**src/rtl/alu_pipe.sv**
```systemverilog
// alu_pipe: handshaked ALU stage. Single-cycle ops finish on the accept edge.
// MUL runs an iterative shift-add multiply over WIDTH cycles.
//
// state  | meaning
// S_IDLE | no result held, ready for a new operation
// S_MUL  | shift-add multiply in progress, input port closed
// S_DONE | result and flags held until the consumer takes them
module alu_pipe #(
    parameter int WIDTH   = 32,
    parameter int SHAMT_W = 5
) (
    input  logic               clock,
    input  logic               reset,
    input  logic               in_valid,
    output logic               in_ready,
    input  logic [4:0]         opcode,
    input  logic [WIDTH-1:0]   data_a,
    input  logic [WIDTH-1:0]   data_b,
    input  logic [SHAMT_W-1:0] shamt,
    output logic               out_valid,
    input  logic               out_ready,
    output logic [WIDTH-1:0]   result,
    output logic               overflow,
    output logic               is_not_equal,
    output logic               is_less_than,
    output logic               illegal_op
);

    localparam logic [4:0] OP_ADD = 5'b00000;
    localparam logic [4:0] OP_SUB = 5'b00001;
    localparam logic [4:0] OP_AND = 5'b00010;
    localparam logic [4:0] OP_OR  = 5'b00011;
    localparam logic [4:0] OP_SLL = 5'b00100;
    localparam logic [4:0] OP_SRA = 5'b00101;
    localparam logic [4:0] OP_MUL = 5'b00110;

    localparam logic [SHAMT_W:0] CNT_ONE  = (SHAMT_W+1)'(1);
    localparam logic [SHAMT_W:0] CNT_LAST = (SHAMT_W+1)'(WIDTH-1);

    typedef enum logic [1:0] {S_IDLE, S_MUL, S_DONE} state_t;

    state_t             state_q;
    logic               out_valid_q;
    logic [WIDTH-1:0]   result_q;
    logic               overflow_q;
    logic               ne_q;
    logic               lt_q;
    logic               ill_q;
    logic [2*WIDTH-1:0] mcand_q;
    logic [WIDTH-1:0]   mplier_q;
    logic [2*WIDTH-1:0] acc_q;
    logic [SHAMT_W:0]   cnt_q;

    logic [WIDTH-1:0]   res_d;
    logic               ovf_d;
    logic               ill_d;
    logic               ne_d;
    logic               lt_d;
    logic [2*WIDTH-1:0] mul_sum;
    logic               accept;

    // out_ready reaches in_ready combinationally so a held result can be
    // replaced by the next operation in the same cycle it is consumed.
    assign in_ready = !reset &&
                      ((state_q == S_IDLE) || ((state_q == S_DONE) && out_ready));
    assign accept   = in_valid && in_ready;
    assign mul_sum  = acc_q + (mplier_q[0] ? mcand_q : '0);

    assign out_valid    = out_valid_q;
    assign result       = result_q;
    assign overflow     = overflow_q;
    assign is_not_equal = ne_q;
    assign is_less_than = lt_q;
    assign illegal_op   = ill_q;

    // Single-cycle result, overflow and comparison flags for the offered op
    always_comb begin
        res_d = '0;
        ovf_d = 1'b0;
        ill_d = 1'b0;
        unique case (opcode)
            OP_ADD: begin
                res_d = data_a + data_b;
                ovf_d = (data_a[WIDTH-1] == data_b[WIDTH-1]) &&
                        (res_d[WIDTH-1] != data_a[WIDTH-1]);
            end
            OP_SUB: begin
                res_d = data_a - data_b;
                ovf_d = (data_a[WIDTH-1] != data_b[WIDTH-1]) &&
                        (res_d[WIDTH-1] != data_a[WIDTH-1]);
            end
            OP_AND:  res_d = data_a & data_b;
            OP_OR:   res_d = data_a | data_b;
            OP_SLL:  res_d = data_a << shamt;
            OP_SRA:  res_d = $signed(data_a) >>> shamt;
            OP_MUL:  res_d = '0;
            default: ill_d = 1'b1;
        endcase
        ne_d = !ill_d && (data_a != data_b);
        lt_d = !ill_d && ($signed(data_a) < $signed(data_b));
    end

    // Sequencer: accept, multiply iterations and output hold
    always_ff @(posedge clock) begin
        if (reset) begin
            state_q     <= S_IDLE;
            out_valid_q <= 1'b0;
            result_q    <= '0;
            overflow_q  <= 1'b0;
            ne_q        <= 1'b0;
            lt_q        <= 1'b0;
            ill_q       <= 1'b0;
            mcand_q     <= '0;
            mplier_q    <= '0;
            acc_q       <= '0;
            cnt_q       <= '0;
        end else begin
            case (state_q)
                S_MUL: begin
                    acc_q    <= mul_sum;
                    mcand_q  <= mcand_q << 1;
                    mplier_q <= mplier_q >> 1;
                    cnt_q    <= cnt_q + CNT_ONE;
                    if (cnt_q == CNT_LAST) begin
                        state_q     <= S_DONE;
                        out_valid_q <= 1'b1;
                        result_q    <= mul_sum[WIDTH-1:0];
                        overflow_q  <= |mul_sum[2*WIDTH-1:WIDTH];
                    end
                end
                default: begin
                    if (accept) begin
                        ne_q  <= ne_d;
                        lt_q  <= lt_d;
                        ill_q <= ill_d;
                        if (opcode == OP_MUL) begin
                            state_q     <= S_MUL;
                            out_valid_q <= 1'b0;
                            result_q    <= '0;
                            overflow_q  <= 1'b0;
                            mcand_q     <= {{WIDTH{1'b0}}, data_a};
                            mplier_q    <= data_b;
                            acc_q       <= '0;
                            cnt_q       <= '0;
                        end else begin
                            state_q     <= S_DONE;
                            out_valid_q <= 1'b1;
                            result_q    <= res_d;
                            overflow_q  <= ovf_d;
                        end
                    end else if ((state_q == S_DONE) && out_ready) begin
                        state_q     <= S_IDLE;
                        out_valid_q <= 1'b0;
                    end
                end
            endcase
        end
    end

endmodule

```
**config.mk**
```make
export PLATFORM = asap7
export DESIGN_NAME = alu_pipe
export DESIGN_NICKNAME = d
export VERILOG_FILES = /design/src/rtl/alu_pipe.sv
export SDC_FILE = /design/constraint.sdc
export NUM_CORES = 1
export LEC_CHECK = 0
export BUFFER_PORTS_ARGS = -buffer_cell BUFx2_ASAP7_75t_R
export CORE_MARGIN = 1
export CORE_UTILIZATION = 45
export CORNER = BC
export DETAILED_ROUTE_END_ITERATION = 10
export HOLD_SLACK_MARGIN = 15.0
export PLACE_DENSITY = 0.67
export SLEW_MARGIN = 20
export SYNTH_ARGS = -nofsm -noshare
export SYNTH_HDL_FRONTEND = slang
export SYNTH_SLANG_ARGS = --single-unit
```
**constraint.sdc**
```tcl
# times in ps, capacitances in fF
create_clock -name clock -period 1240 [get_ports clock]
set_clock_uncertainty 10 [all_clocks]
set_input_delay 248 -clock clock [delete_from_list [all_inputs] [get_ports clock]]
set_output_delay 248 -clock clock [all_outputs]
set_load 3 [all_outputs]
```
### Word level (Yosys, flattened, before mapping)

Cells that the tools add are included.

* add/subtract/negate cells: 4
* magnitude comparators: 1
* equality and inequality tests: 15
* shift-type cells: 2
* mux-type cells: 34
* bitwise logic cells: 3
* reduce and logical (&&, ||, !) cells: 22

Operator list (number)
* $mux W64: 7
* $pmux W32 S6: 1
* $mux W32: 4
* $mux W31: 3
* $add A64 B64 Y64: 1
* $add A32 B32 Y32: 1
* $and A32 B32 Y32: 1
* $lt A32 B32 Y1: 1
* $ne A32 B32 Y1: 1
* $or A32 B32 Y32: 1
* $reduce_or A32 Y1: 1
* $shl A32 B5 Y32: 1
* $sshr A32 B5 Y32: 1
* $sub A32 B32 Y32: 1
* $mux W6: 3
* $eq A5 B3 Y1 const B: 3
* $eq A5 B2 Y1 const B: 2
* $mux W1: 10
* $mux W2: 5
* $reduce_and A2 Y1: 5
* $logic_and A1 B1 Y1: 7
* $reduce_or A7 Y1: 1
* $add A6 B1 Y6 const B: 1
* $eq A6 B5 Y1 const B: 1
* 15 further kinds: 18

* register bits: 205
* input bits: 78
* word-level logic and storage cells: 94

### Depth between registers and ports, before layout

Gate-level depths: netlist of run 1.

* depth after elaboration: 7
* gate-level depth with buffers: 21
* gate-level depth less buffers: 15

### Least setup slack after synthesis of run 1

Ideal clock, no wire load.

* path kind: input -> register
* from: input port data_a[1]
* to: register result_q[31] (netlist: result[31])
* library setup time: 13.2 ps
* arrival time: 543.9 ps
* path slack: 673.0 ps
* stages on the path: 16
* path buffers: 1
* path through: BUFx2 INVx1 NOR2x1 OA31x2 AO221x1 AO21x1 NAND2x1 NAND2x1 AO21x1 AOI21x1 FAx1 AO221x1 AO21x1 AOI221x1 OA211x2 AOI211x1

* longest elaborated chain between the ends: 5
* elaborated cells on any way between the ends: 8
* classes of those cells: add/sub (2); shift (2); mux (4)

Ends and longest elaborated chain
* start: declaration: RTL line 17 `input logic [WIDTH-1:0] data_a,`
* $sub A32 B32 Y32, or another cell as far along: RTL line 88 `res_d = data_a - data_b;`
* $pmux W32 S6 *: RTL line 81 `unique case (opcode)`
* $mux W32 *: RTL line 136 `if (opcode == OP_MUL) begin`
* $mux W32 *: RTL line 132 `if (accept) begin`
* $mux W32 *: RTL line 118 `case (state_q)`
* end signal: assignment: RTL line 127 `result_q <= mul_sum[WIDTH-1:0];`
* end signal: assignment: RTL line 148 `result_q <= res_d;`
* end: declaration: RTL line 44 `logic [WIDTH-1:0] result_q;`

Every way passes the cells marked *; elsewhere a longest branch is shown, timed or not. The select of a mux whose other input is x is not followed.
A chain may end at the register's enable or synchronous reset.

### Worst setup path in the final report of run 1

* from: register mplier_q[0]
* to: register overflow_q (netlist: overflow)

* longest elaborated chain between the ends: 5

Ends and longest elaborated chain
* start: declaration: RTL line 50 `logic [WIDTH-1:0] mplier_q;`
* start signal: assignment: RTL line 122 `mplier_q <= mplier_q >> 1;`
* start signal: assignment: RTL line 142 `mplier_q <= data_b;`
* $mux W64: RTL line 67 `assign mul_sum = acc_q + (mplier_q[0] ? mcand_q : '0);`
* $add A64 B64 Y64: RTL line 67
* $reduce_or A32 Y1: RTL line 128 `overflow_q <= |mul_sum[2*WIDTH-1:WIDTH];`
* $mux W1: RTL line 124 `if (cnt_q == CNT_LAST) begin`
* $mux W1: RTL line 118
* end signal: assignment: RTL line 128
* end signal: assignment: RTL line 149 `overflow_q <= ovf_d;`
* end: declaration: RTL line 45 `logic overflow_q;`

No other way between the ends. The select of a mux whose other input is x is not followed.

==> metrics.md, run 1 <==
| Metric | Value |
|---|---|
| Status | complete, no violations |
| Post-synthesis xor/xnor area fraction | 9.663% |
| Clock H-tree levels | 1 |
| Setup repair bufs after CTS | 0 |
| Area of the multi-input gates | between 200 and 300 µm² |
| Gr usage total | about an eighth |
| Post-synthesis sequential area ratio | 15.28% |
| Area fraction in compound gates after synthesis | 36.77% |
| Hold_sp | mplier_q[12]$_SDFFE_PP0P_ |
| Relative slew slack | 2.957% |
| Port-buffer cells | 115 |
| Main combinational cell family by area after synthesis | compound AO/OA/AOI/OAI gates |
| Final hold violations | 0 |
| Die width | 31.42 µm |
| Power share of the clock group | 32.3% |
| Layout cell share with drive strength beyond 1 | 40.53% |
| DRT Pass-1 Iters | 6 |
| Power Internal | around 480 µW |
| Power per cell area | ~1800 mW/mm² |
| Final wirelength | 10,370 µm |
| Avg Cell Area, Syn | 0.1128 µm² |
| Minimum clock period | 710.0 ps |
| FF/Latch Area | ~60 µm² |
| Combinational power share | 31.1% |
| Vias per cell | 8.904 |
| 1st-iter DRT viols | between 800 and 900 |
| Net Sw Frac | 31.74% |
| RSZ-0062 raised after global routing | false |
| Initial Util | 45.46% |
| Area growth from synthesis to layout | -0.003595% |
| HP Class | flop to flop |
| Number of routed nets with antenna violations | 0 |
| GPL Wtd Cong | 0.6604 |
| Post-synthesis simple-gate area fraction | about a quarter |
| Max Clk Rate | 1.408 GHz |
| DR DRC count | 0 |
| Endpoint class of the critical path | flop |
| HPWL after DPL | 7926 µm |
| Cts bufs inserted | 14 |
| CTS root buffer | BUFx8 |
| Reg2Reg Launch Point | mplier_q[0]$_SDFFE_PP0P_ |
| Layout net count | 3,363 |
| Critical path startpoint category | flop |
| Syn Nets | 3,534 |
| Chip height | roughly 31 µm |
| Post-Syn Instances | 3,452 |
| Cts hold-fix bufs | 0 |
| Final setup margin | 530.0 ps |
| Final setup TNS | 0 ps |
| First-pass GRT wire length | 15,350 µm |
| CTS resizes | 0 |
| Largest net degree at the start of global routing | 91 |
| Die Footprint | around 990 µm² |
| Worst reg-to-reg setup slack | 530 ps |
| CTS tree | done |
| Worst slew pin tran | a little over 300 ps |
| Leak | around 270 nW |
| Cell variety after synth | 48 |
| CP arrival | ~760 ps |
| Asr flop ratio synth | 0% |
| CP max FO | 90 |
| P_sw | about 220 µW |
| Crit path launch | mplier_q[0]$_SDFFE_PP0P_ |
| Final cycle utilization of the critical path | 57.26% |
| Vias in the first global route | 27,160 |
| Clock Path Buffers | 3 |
| Flop pwr share | 36.6% |
| Area of the core | 856.6 µm² |
| DR vias | 31,700 |
| Antenna diodes | 0 |
| Mean routed wirelength per cell | 2.913 µm |
| Peak VDD IR | about 0.92 mV |
| Max-slew violations | 0 |
| Synthesized area | 389.4 µm² |
| Num Clock Sinks | around 200 |
| Rows | between 100 and 150 |
| Ys Warns | 1 |
| Gr ovfl total | 0 |
| I/O pins | 116 |
| Max_cap viols | 0 |
| Worst slack at placement | between 500 and 600 ps |
| Worst EP required | 1292 ps |
| Clock Latency Late Sink | 66 ps |
| Worst-path clk slew | 15 ps |
| Critical path class | flop to flop |
| FF+latch count, synth | a little over 200 |
| Fill cells | around 4,700 |
| Final setup fails | 0 |
| Primary FF master, synth | DFFHQNx1 |
| Adder-cell area share of the yosys netlist | 3.175% |
cells in the mapped netlist, drive strengths merged (17+ instances only):
cell	number	area (µm²)
INV	227	9.944
AOI211	64	11.20
AND4	42	4.301
AO21	377	32.99
AO31	20	4.666
AO22	17	2.231
AND3	81	7.086
XOR2	93	14.92
AO222	22	3.849
OAI22	25	3.645
OAI21	49	5.715
AND2	255	22.31
BUF	321	24.60
OA22	30	4.374
MAJ	88	11.55
AO221	38	5.540
OA211	153	17.85
OR2	132	11.55
AO32	86	10.03
OA21	214	21.84
AOI21	96	11.20
XNOR2	141	22.72
DFFHQN	204	59.49
OR3	114	9.973
NOR2	285	25.22
NAND2	199	17.41
final timing paths:
path	to	cells past startpoint
hold reg to reg	mplier_q[11]$_SDFFE_PP0P_	1
hold / removal	mplier_q[11]$_SDFFE_PP0P_	1
setup reg to reg	overflow$_SDFFE_PP0P_	14
setup / recovery	overflow$_SDFFE_PP0P_	14
stage by stage:
step / utilization, % / cell area, µm² / total power, mW / hold slack, ps / std cells
2_1_floorplan: - / 389.4 / 0.4495 / 28.22 / 3452
4_1_cts: 45.42 / 389.1 / 0.6986 / 27.79 / 3559
6_report: 45.46 / 389.4 / 0.7002 / 26.40 / 3560
5_1_grt: 45.46 / 389.4 / 0.7147 / 27.34 / 3560
3_3_place_gp: 44.72 / 383.0 / 0.4793 / 29.31 / 3535
3_5_place_dp: 44.72 / 383.0 / 0.4793 / 29.35 / 3535
cell type report:
class / count / share of cell area, %
Sequential cell: 204 / 15.28
Inverter: 227 / 2.554
Tap cell: 271 / 2.029
Multi-Input combinational cell: 2700 / 75.89
Clock buffer: 20 / 1.393
Clock inverter: 4 / 0.1573
Timing Repair Buffer: 134 / 2.692
metal layers:
metal / vias to the layer above / wire length, µm / GRT usage [%]
M1: 11800 / - / -
M2: 17680 / 3859 / 28.87
M3: 2012 / 5147 / 25.14
M4: 199 / 1091 / 1.762
M5: 4 / 258 / 2.045
M6: 4 / 0 / 0
M7: - / 13 / 0.1567
cells in the final DEF, fill, tap and decap left out, types with 86 or more instances in the layout:
cell	count
OR2x2	132
DFFHQNx1	203
XOR2x2	93
AO21x1	376
AOI21x1	96
NAND2x1	198
OR3x1	114
MAJx2	88
AO32x1	86
OA211x2	153
AND2x2	254
NOR2x1	280
OA21x2	214
INVx1	226
XNOR2x2	134
BUFx2	116
flip-flops by register name, summed over array words and instances, names as in the netlist:
| name | flops |
|---|---|
| acc_q | 64 |
| mcand_q | 64 |
| mplier_q | 32 |
| result | 32 |
| cnt_q | 6 |
| state_q | 2 |
| illegal_op | 1 |
| is_less_than | 1 |
| is_not_equal | 1 |
| overflow | 1 |
critical path: stages, from the launching register on:
cell      delay, ps
DFFHQNx3         78
BUFx6f           43
BUFx3            70
NOR2x2           25
XNOR2x2          32
AO32x1           32
AND4x1           18
OA211x2          34
OA211x2          30
OR2x2            21
AO21x1           19
XNOR2x1          20
OR5x1            30
OR5x1            36
OA211x2          24
power groups by stage:
stage	sequential [mW]	clock [mW]	combinational, mW
2_1_floorplan	0.263	0	0.186
3_3_place_gp	0.265	0	0.215
3_5_place_dp	0.265	0	0.215
4_1_cts	0.257	0.227	0.215
5_1_grt	0.256	0.234	0.225
6_report	0.256	0.226	0.218
kinds of logic after synthesis:
kind of cell | after synthesis
AOI/OAI and AO/OA | 1231
xor gates and xnor gates | 234
adders and majority gates | 92
buffers and inverters | 548
DFF | 204
and+or+nand+nor | 1143
(Power assumes the default switching activity.)
==> inputs of run 2 (changes only) <==
--- a/config.mk
+++ b/config.mk
@@ -11,7 +11,7 @@
 export CORNER = BC
 export DETAILED_ROUTE_END_ITERATION = 10
 export HOLD_SLACK_MARGIN = 15.0
-export PLACE_DENSITY = 0.67
+export PLACE_DENSITY = 0.7
 export SLEW_MARGIN = 20
 export SYNTH_ARGS = -nofsm -noshare
 export SYNTH_HDL_FRONTEND = slang
==> constraint.sdc (replaced) <==
# times in ps, capacitances in fF
create_clock -name clock -period 600 [get_ports clock]
set_clock_uncertainty 10 [all_clocks]
set_input_delay 120 -clock clock [delete_from_list [all_inputs] [get_ports clock]]
set_output_delay 120 -clock clock [all_outputs]
set_load 3 [all_outputs]
==> run 2 against run 1 <==
Final cell count is 0.62% higher. Clock-buffer cell count is 2 lower. Setup slack worse by 420 ps. Clock power is 110% higher. Sequential share of layout area is 0.13 points lower. Fmax is 44% higher. Design area is 0.86% higher. Non-clock buffer count is 21 higher. Core utilization is 0.39 points higher. Global-route usage is 0.12 points higher. Critical endpoint unchanged. Largest cell class unchanged. Largest power group unchanged. Highest routed layer unchanged.
==> metrics.md, run 2 (synthesized netlist as in run 1, its figures left out) <==
| Metric | Value |
|---|---|
| Final hold violations | 0 (unchanged) |
| Largest net degree at the start of global routing | 106 (+16%) |
| RSZ-0062 raised after global routing | false |
| M3 WL | 5128 µm (-0.37%) |
| Crit path cell chain | BUFx6f, NOR2x1, XNOR2x2, AO32x1, AND4x1, AND2x2, OA211x2, OR2x2, AO21x1, XNOR2x1, OR5x1, OR5x1, OA211x2 |
| Area growth from synthesis to layout | 0.8536% |
| Die Footprint | 987.0 µm² (unchanged) |
| Top flop regs | acc_q (64), mcand_q (64) |
| Status | complete, no violations |
| Combinational power share | 31.1% (about the same) |
| HP Class | flop to flop |
| Final setup TNS | 0 ps (unchanged) |
| FF/Latch Area | 59.52 µm² (unchanged) |
| Rows | 108 (unchanged) |
| Power Internal | 975.9 µW (+100%) |
| DR vias | 31,890 (+0.59%) |
| WL M4 | 1197 µm (+9.7%) |
| Max Clk Rate | 2.034 GHz (+44%) |
| CTS resizes | 0 (unchanged) |
| Initial Util | 45.46% (unchanged) |
| Fill cells | 4,468 (-4.4%) |
| Worst-path clk slew | 15 ps (about the same) |
| Final wirelength | 10,490 µm (+1.2%) |
| Clock Path Buffers | 3 (unchanged) |
| Endpoint class of the critical path | flop |
| Gr usage total | 12.13% (+0.12 points) |
| Power per cell area | 3711 mW/mm² (+110%) |
| M2 wire length | 3796 µm (-1.6%) |
| Max-slew violations | 0 (unchanged) |
| 1st-iter DRT viols | 812 (-0.25%) |
| Hold_sp | mplier_q[21]$_SDFFE_PP0P_ |
| Minimum clock period | 491.7 ps (-218.3 ps) |
| CP arrival | 544 ps (-217 ps) |
| Peak VDD IR | 2.395 mV (+160%) |
| Gr ovfl total | 0 (unchanged) |
| Antenna diodes | 0 (unchanged) |
| Final std cells w/o fill | 3,582 (+0.62%) |
| DR DRC count | 0 (unchanged) |
| Max_cap viols | 0 (unchanged) |
| First-pass GRT wire length | 15,420 µm (+0.47%) |
| Layout net count | 3,385 (+0.65%) |
| Chip height | 31.42 µm (unchanged) |
| DRT Pass-1 Iters | 4 (-2) |
| Area of the multi-input gates | 295.5 µm² (unchanged) |
| Most frequent cells in the layout | AO21x1, NOR2x1, AND2x2 |
| Cts bufs inserted | 15 (+1) |
| Vias in the first global route | 27,200 (+0.12%) |
| Worst slew pin tran | 220.3 ps (-90.24 ps) |
| Cts hold-fix bufs | 0 (unchanged) |
| GPL Wtd Cong | 0.6749 (+2.2%) |
| CTS root buffer | BUFx8 |
| DP Cell Count | 3,554 (+0.54%) |
| Worst R2R Path Depth | 13 (-1) |
| Num Clock Sinks | 204 (unchanged) |
| Setup repair bufs after CTS | 0 (unchanged) |
| I/O pins | 116 (unchanged) |
| Net Sw Frac | 33.02% (+1.3 points) |
| Commonest non-fill, non-tap cell in the layout | AO21x1 |
| Crit path launch | mplier_q[0]$_SDFFE_PP0P_ |
| Area of the core | 856.6 µm² (unchanged) |
| Clock H-tree levels | 1 (unchanged) |
| CP max FO | 35 (-61%) |
| Relative slew slack | 31.16% (+28 points) |
| Mean routed wirelength per cell | 2.930 µm (+0.57%) |
| Leak | 273.2 nW (+1.6%) |
| Power share of the clock group | 32.5% (+0.2 points) |
| CTS tree | done |
| Critical path startpoint category | flop |
| Worst EP required | 652 ps (-639 ps) |
| Flop pwr share | 36.4% (-0.2 points) |
| Crit-path max cell delay | 79 ps (about the same) |
| HPWL after DPL | 8076 µm (+1.9%) |
| Reg2Reg Launch Point | mplier_q[0]$_SDFFE_PP0P_ |
| Port-buffer cells | 115 (unchanged) |
| Critical path class | flop to flop |
| Vias per cell | 8.902 (about the same) |
| CP max-delay cell | DFFHQNx3 |
| Die width | 31.42 µm (unchanged) |
| Final cycle utilization of the critical path | 81.95% (+25 points) |
| P_sw | 481.2 µW (+120%) |
| Layout cell share with drive strength beyond 1 | 40.92% (+0.40 points) |
| Number of routed nets with antenna violations | 0 (unchanged) |
| Clock Latency Late Sink | 67 ps (+2 ps) |
| Hold Crit Depth | 1 (unchanged) |
| Final setup fails | 0 (unchanged) |
-- run 2: changes by cell type in the layout (fill, tap and decap cells not counted), sizes merged --
cell and delta:
CKINVDC +2, BUF +19, INV +1
-- run 2: worst max-delay path, delay by kind of cell, from the launching register on --
family	cells	cell delay [ps]
XOR/XNOR	2	51
AND/OR/NAND/NOR	6	150
buffers and inverters	1	35
flip-flops	1	79
AO/OA/AOI/OAI	4	104
-- run 2: routing by layer --
layer / share of wire [%] / vias up / track usage, %
M1: - / 11850 / -
M2: 36 / 17590 / 28.63
M3: 49 / 2201 / 24.91
M4: 11 / 231 / 2.321
M5: 3.4 / 6 / 2.732
M6: 0.038 / 4 / 0.01250
M7: 0.13 / - / 0.1399
-- run 2: path summary, 6_finish.rpt --
path | endpoint | slack [ps]
min reg2reg | mplier_q[20]$_SDFFE_PP0P_ | 26
max reg2reg | overflow$_SDFFE_PP0P_ | 108
max | overflow$_SDFFE_PP0P_ | 108
min | mplier_q[20]$_SDFFE_PP0P_ | 26
-- run 2: layout make-up --
| type | count | share of cell area, % |
|---|---|---|
| flip-flops and latches | 204 | 15.15 |
| repair buffers | 155 | 3.404 |
| inverters | 227 | 2.532 |
| well taps | 271 | 2.012 |
| clock buffers | 18 | 1.273 |
| multi-input cells | 2700 | 75.25 |
| clock inverters | 7 | 0.3787 |
-- run 2: power groups by stage --
stage / Clock, mW / Sequential (mW) / Combinational (mW)
2_1_floorplan: 0 / 0.544 / 0.385
3_3_place_gp: 0 / 0.547 / 0.445
3_5_place_dp: 0 / 0.547 / 0.445
4_1_cts: 0.473 / 0.531 / 0.446
5_1_grt: 0.488 / 0.530 / 0.466
6_report: 0.473 / 0.530 / 0.454
-- run 2: per-stage QoR --
step	power (mW)	setup WS [ps]	hold slack (ps)	utilization (%)	area, µm²
after floorplan	0.9287	99.61	28.22	-	389.4
after global placement	0.9922	108.1	29.18	44.98	385.3
after detailed placement	0.9924	106.5	29.44	44.98	385.3
after CTS	1.450	132.1	27.55	45.74	391.8
after global routing	1.484	108.0	26.95	45.85	392.7
final	1.457	108.3	26.36	45.85	392.7
==> inputs of run 3 (changes only) <==
--- a/config.mk
+++ b/config.mk
@@ -11,7 +11,7 @@
 export CORNER = BC
 export DETAILED_ROUTE_END_ITERATION = 10
 export HOLD_SLACK_MARGIN = 15.0
-export PLACE_DENSITY = 0.7
+export PLACE_DENSITY = 0.67
 export SLEW_MARGIN = 20
 export SYNTH_ARGS = -nofsm -noshare
 export SYNTH_HDL_FRONTEND = slang
==> constraint.sdc (replaced) <==
# times in ps, capacitances in fF
create_clock -name clock -period 490 [get_ports clock]
set_clock_uncertainty 10 [all_clocks]
set_input_delay 98 -clock clock [delete_from_list [all_inputs] [get_ports clock]]
set_output_delay 98 -clock clock [all_outputs]
set_load 3 [all_outputs]
==> run 3 against run 2 <==
Final cell count rose by 0.42%. Routed wire length fell by 0.86%. Critical path depth did not move. Via count decreased by 1.1%. Non-clock buffer count rose by 15.
==> metrics.md, run 3 (synthesized netlist as in run 1, its figures left out) <==
| Metric | Value |
|---|---|
| Status | complete, no violations |
| Final instance area | 393.7 µm² (+0.24%) |
| Rows | 108 (unchanged) |
| DR DRC count | 0 (unchanged) |
| CTS tree | done |
| Hold Crit Depth | 1 (unchanged) |
| Cts hold-fix bufs | 0 (unchanged) |
| Die width | 31.42 µm (unchanged) |
| Power per cell area | 4503 mW/mm² (+21%) |
| CP max FO | 24 (-31%) |
| Finished Core Util | 45.96% (+0.11 points) |
| Post-Place Cell Area | 387.1 µm² (+0.46%) |
| Gr ovfl total | 0 (unchanged) |
| DR vias | 31,530 (-1.1%) |
| Max_cap viols | 0 (unchanged) |
| Peak VDD IR | 2.648 mV (+11%) |
| Max-slew violations | 0 (unchanged) |
| Clock H-tree levels | 1 (unchanged) |
| Largest net degree at the start of global routing | 102 (-3.8%) |
| GPL Wtd Cong | 0.6816 (+0.99%) |
| Die Footprint | 987.0 µm² (unchanged) |
| DP Cell Count | 3,571 (+0.48%) |
| CTS resizes | 0 (unchanged) |
| Area growth from synthesis to layout | 1.097% |
| Worst reg-to-reg setup slack | 53 ps (-55 ps) |
| Endpoint class of the critical path | flop |
| Final std cells w/o fill | 3,597 (+0.42%) |
| Leak | 273.8 nW (+0.22%) |
| Setup repair bufs after CTS | 0 (unchanged) |
| FF/Latch Area | 59.52 µm² (unchanged) |
| Final setup margin | 53.29 ps (-55.04 ps) |
| I/O pins | 116 (unchanged) |
| Area of the multi-input gates | 295.5 µm² (unchanged) |
| 1st-iter DRT viols | 826 (+1.7%) |
| Final hold violations | 0 (unchanged) |
| Critical path startpoint category | flop |
| Antenna diodes | 0 (unchanged) |
| Fill cells | 4,632 (+3.7%) |
| Worst slack at placement | 35.47 ps (-71.01 ps) |
| Final setup TNS | 0 ps (unchanged) |
| P_sw | 586.8 µW (+22%) |
| Relative slew slack | 37.00% (+5.8 points) |
| HPWL after DPL | 8130 µm (+0.67%) |
| Port-buffer cells | 115 (unchanged) |
| Clock Latency Late Sink | 69 ps (+2 ps) |
| Flop pwr share | 36.6% (+0.2 points) |
| Power share of the clock group | 32.1% (-0.4 points) |
| Layout cell share with drive strength beyond 1 | 41.19% (+0.27 points) |
| Gr usage total | 12.06% (-0.070 points) |
| Final wirelength | 10,400 µm (-0.86%) |
| Layout net count | 3,400 (+0.44%) |
| Commonest non-fill, non-tap cell in the layout | AO21x1 |
| Power Internal | 1.186 mW (+22%) |
| Vias in the first global route | 26,950 (-0.91%) |
| Hold_sp | mplier_q[16]$_SDFFE_PP0P_ |
| Combinational power share | 31.3% (+0.2 points) |
| First-pass GRT wire length | 15,320 µm (-0.64%) |
| Initial Util | 45.46% (unchanged) |
| CTS root buffer | BUFx8 |
| Net Sw Frac | 33.10% (+0.080 points) |
| Final cycle utilization of the critical path | 89.13% (+7.2 points) |
| Critical path class | flop to flop |
| Top flop regs | acc_q (64), mcand_q (64) |
| Number of routed nets with antenna violations | 0 (unchanged) |
| CP arrival | 492 ps (-52 ps) |
| Chip height | 31.42 µm (unchanged) |
| DRT Pass-1 Iters | 4 (unchanged) |
| Worst slew pin tran | 201.6 ps (-18.71 ps) |
| Worst R2R Path Depth | 13 (unchanged) |
| HP Class | flop to flop |
| Max Clk Rate | 2.290 GHz (+13%) |
| R2R Path End | overflow$_SDFFE_PP0P_ |
| Num Clock Sinks | 204 (unchanged) |
| Mean routed wirelength per cell | 2.892 µm (-1.3%) |
| Hold EP | mplier_q[15]$_SDFFE_PP0P_ |
| Clock Path Buffers | 3 (unchanged) |
| RSZ-0062 raised after global routing | false |
| Cts bufs inserted | 15 (unchanged) |
| Vias per cell | 8.766 (-1.5%) |
| Reg2Reg Launch Point | mplier_q[0]$_SDFFE_PP0P_ |
| Worst EP required | 545 ps (-107 ps) |
| Worst-path clk slew | 15 ps (about the same) |
| Minimum clock period | 436.7 ps (-54.96 ps) |
| Final setup fails | 0 (unchanged) |
| Most frequent cells in the layout | AO21x1, NOR2x1, AND2x2 |
| Area of the core | 856.6 µm² (unchanged) |
run 3: power by group through the flow:
stage          Sequential (mW)  Combinational [mW]  Clock [mW]
2_1_floorplan            0.666               0.471           0
6_report                 0.648               0.555       0.570
3_3_place_gp             0.669               0.548           0
5_1_grt                  0.648               0.571       0.593
4_1_cts                  0.649               0.549       0.577
3_5_place_dp             0.669               0.548           0
run 3: worst max path at each step:
stage                              from                 endpoint  slack [ps]  depth (start not counted)
6_report       mplier_q[0]$_SDFFE_PP0P_    overflow$_SDFFE_PP0P_          53                         13
5_1_grt        mplier_q[0]$_SDFFE_PP0P_    overflow$_SDFFE_PP0P_          40                         14
4_1_cts        mplier_q[0]$_SDFFE_PP0P_    overflow$_SDFFE_PP0P_          53                         14
3_5_place_dp                  data_a[1]  result[31]$_SDFFE_PP0P_          35                         16
3_3_place_gp                  data_a[1]  result[31]$_SDFFE_PP0P_          39                         16
2_1_floorplan  mplier_q[0]$_SDFFE_PP0P_    overflow$_SDFFE_PP0P_           1                         21
run 3: layer usage:
| layer | vias to the layer above | global-route usage [%] | routed length, µm |
|---|---|---|---|
| M7 | - | 0 | 0 |
| M6 | 0 | 0 | 0 |
| M5 | 0 | 2.402 | 320 |
| M4 | 171 | 2.105 | 1099 |
| M3 | 2064 | 25.42 | 5202 |
| M2 | 17420 | 28.25 | 3782 |
| M1 | 11880 | - | - |
run 3: worst max-delay path: stages (launching register included):
cell	delay, ps
DFFHQNx3	69
BUFx3	42
NOR2x1	18
XNOR2x2	30
AO32x1	31
AND4x1	25
AND2x2	19
OA211x2	31
OR2x2	21
AO21x1	19
XNOR2x1	18
OR5x1	27
OR5x1	34
OA211x2	23
run 3: through the flow:
stage	power [mW]	hold slack, ps
after floorplan	1.137	28.22
after global placement	1.217	29.17
after detailed placement	1.217	29.50
after CTS	1.775	25.88
after global routing	1.813	28.52
final	1.773	27.27
run 3: final cells by class:
cell class                      count  area share (%)
Multi-Input combinational cell   2700           75.06
Sequential cell                   204           15.12
Timing Repair Buffer              170           3.685
Inverter                          227           2.526
Tap cell                          271           2.007
Clock buffer                       19           1.237
Clock inverter                      6          0.3629
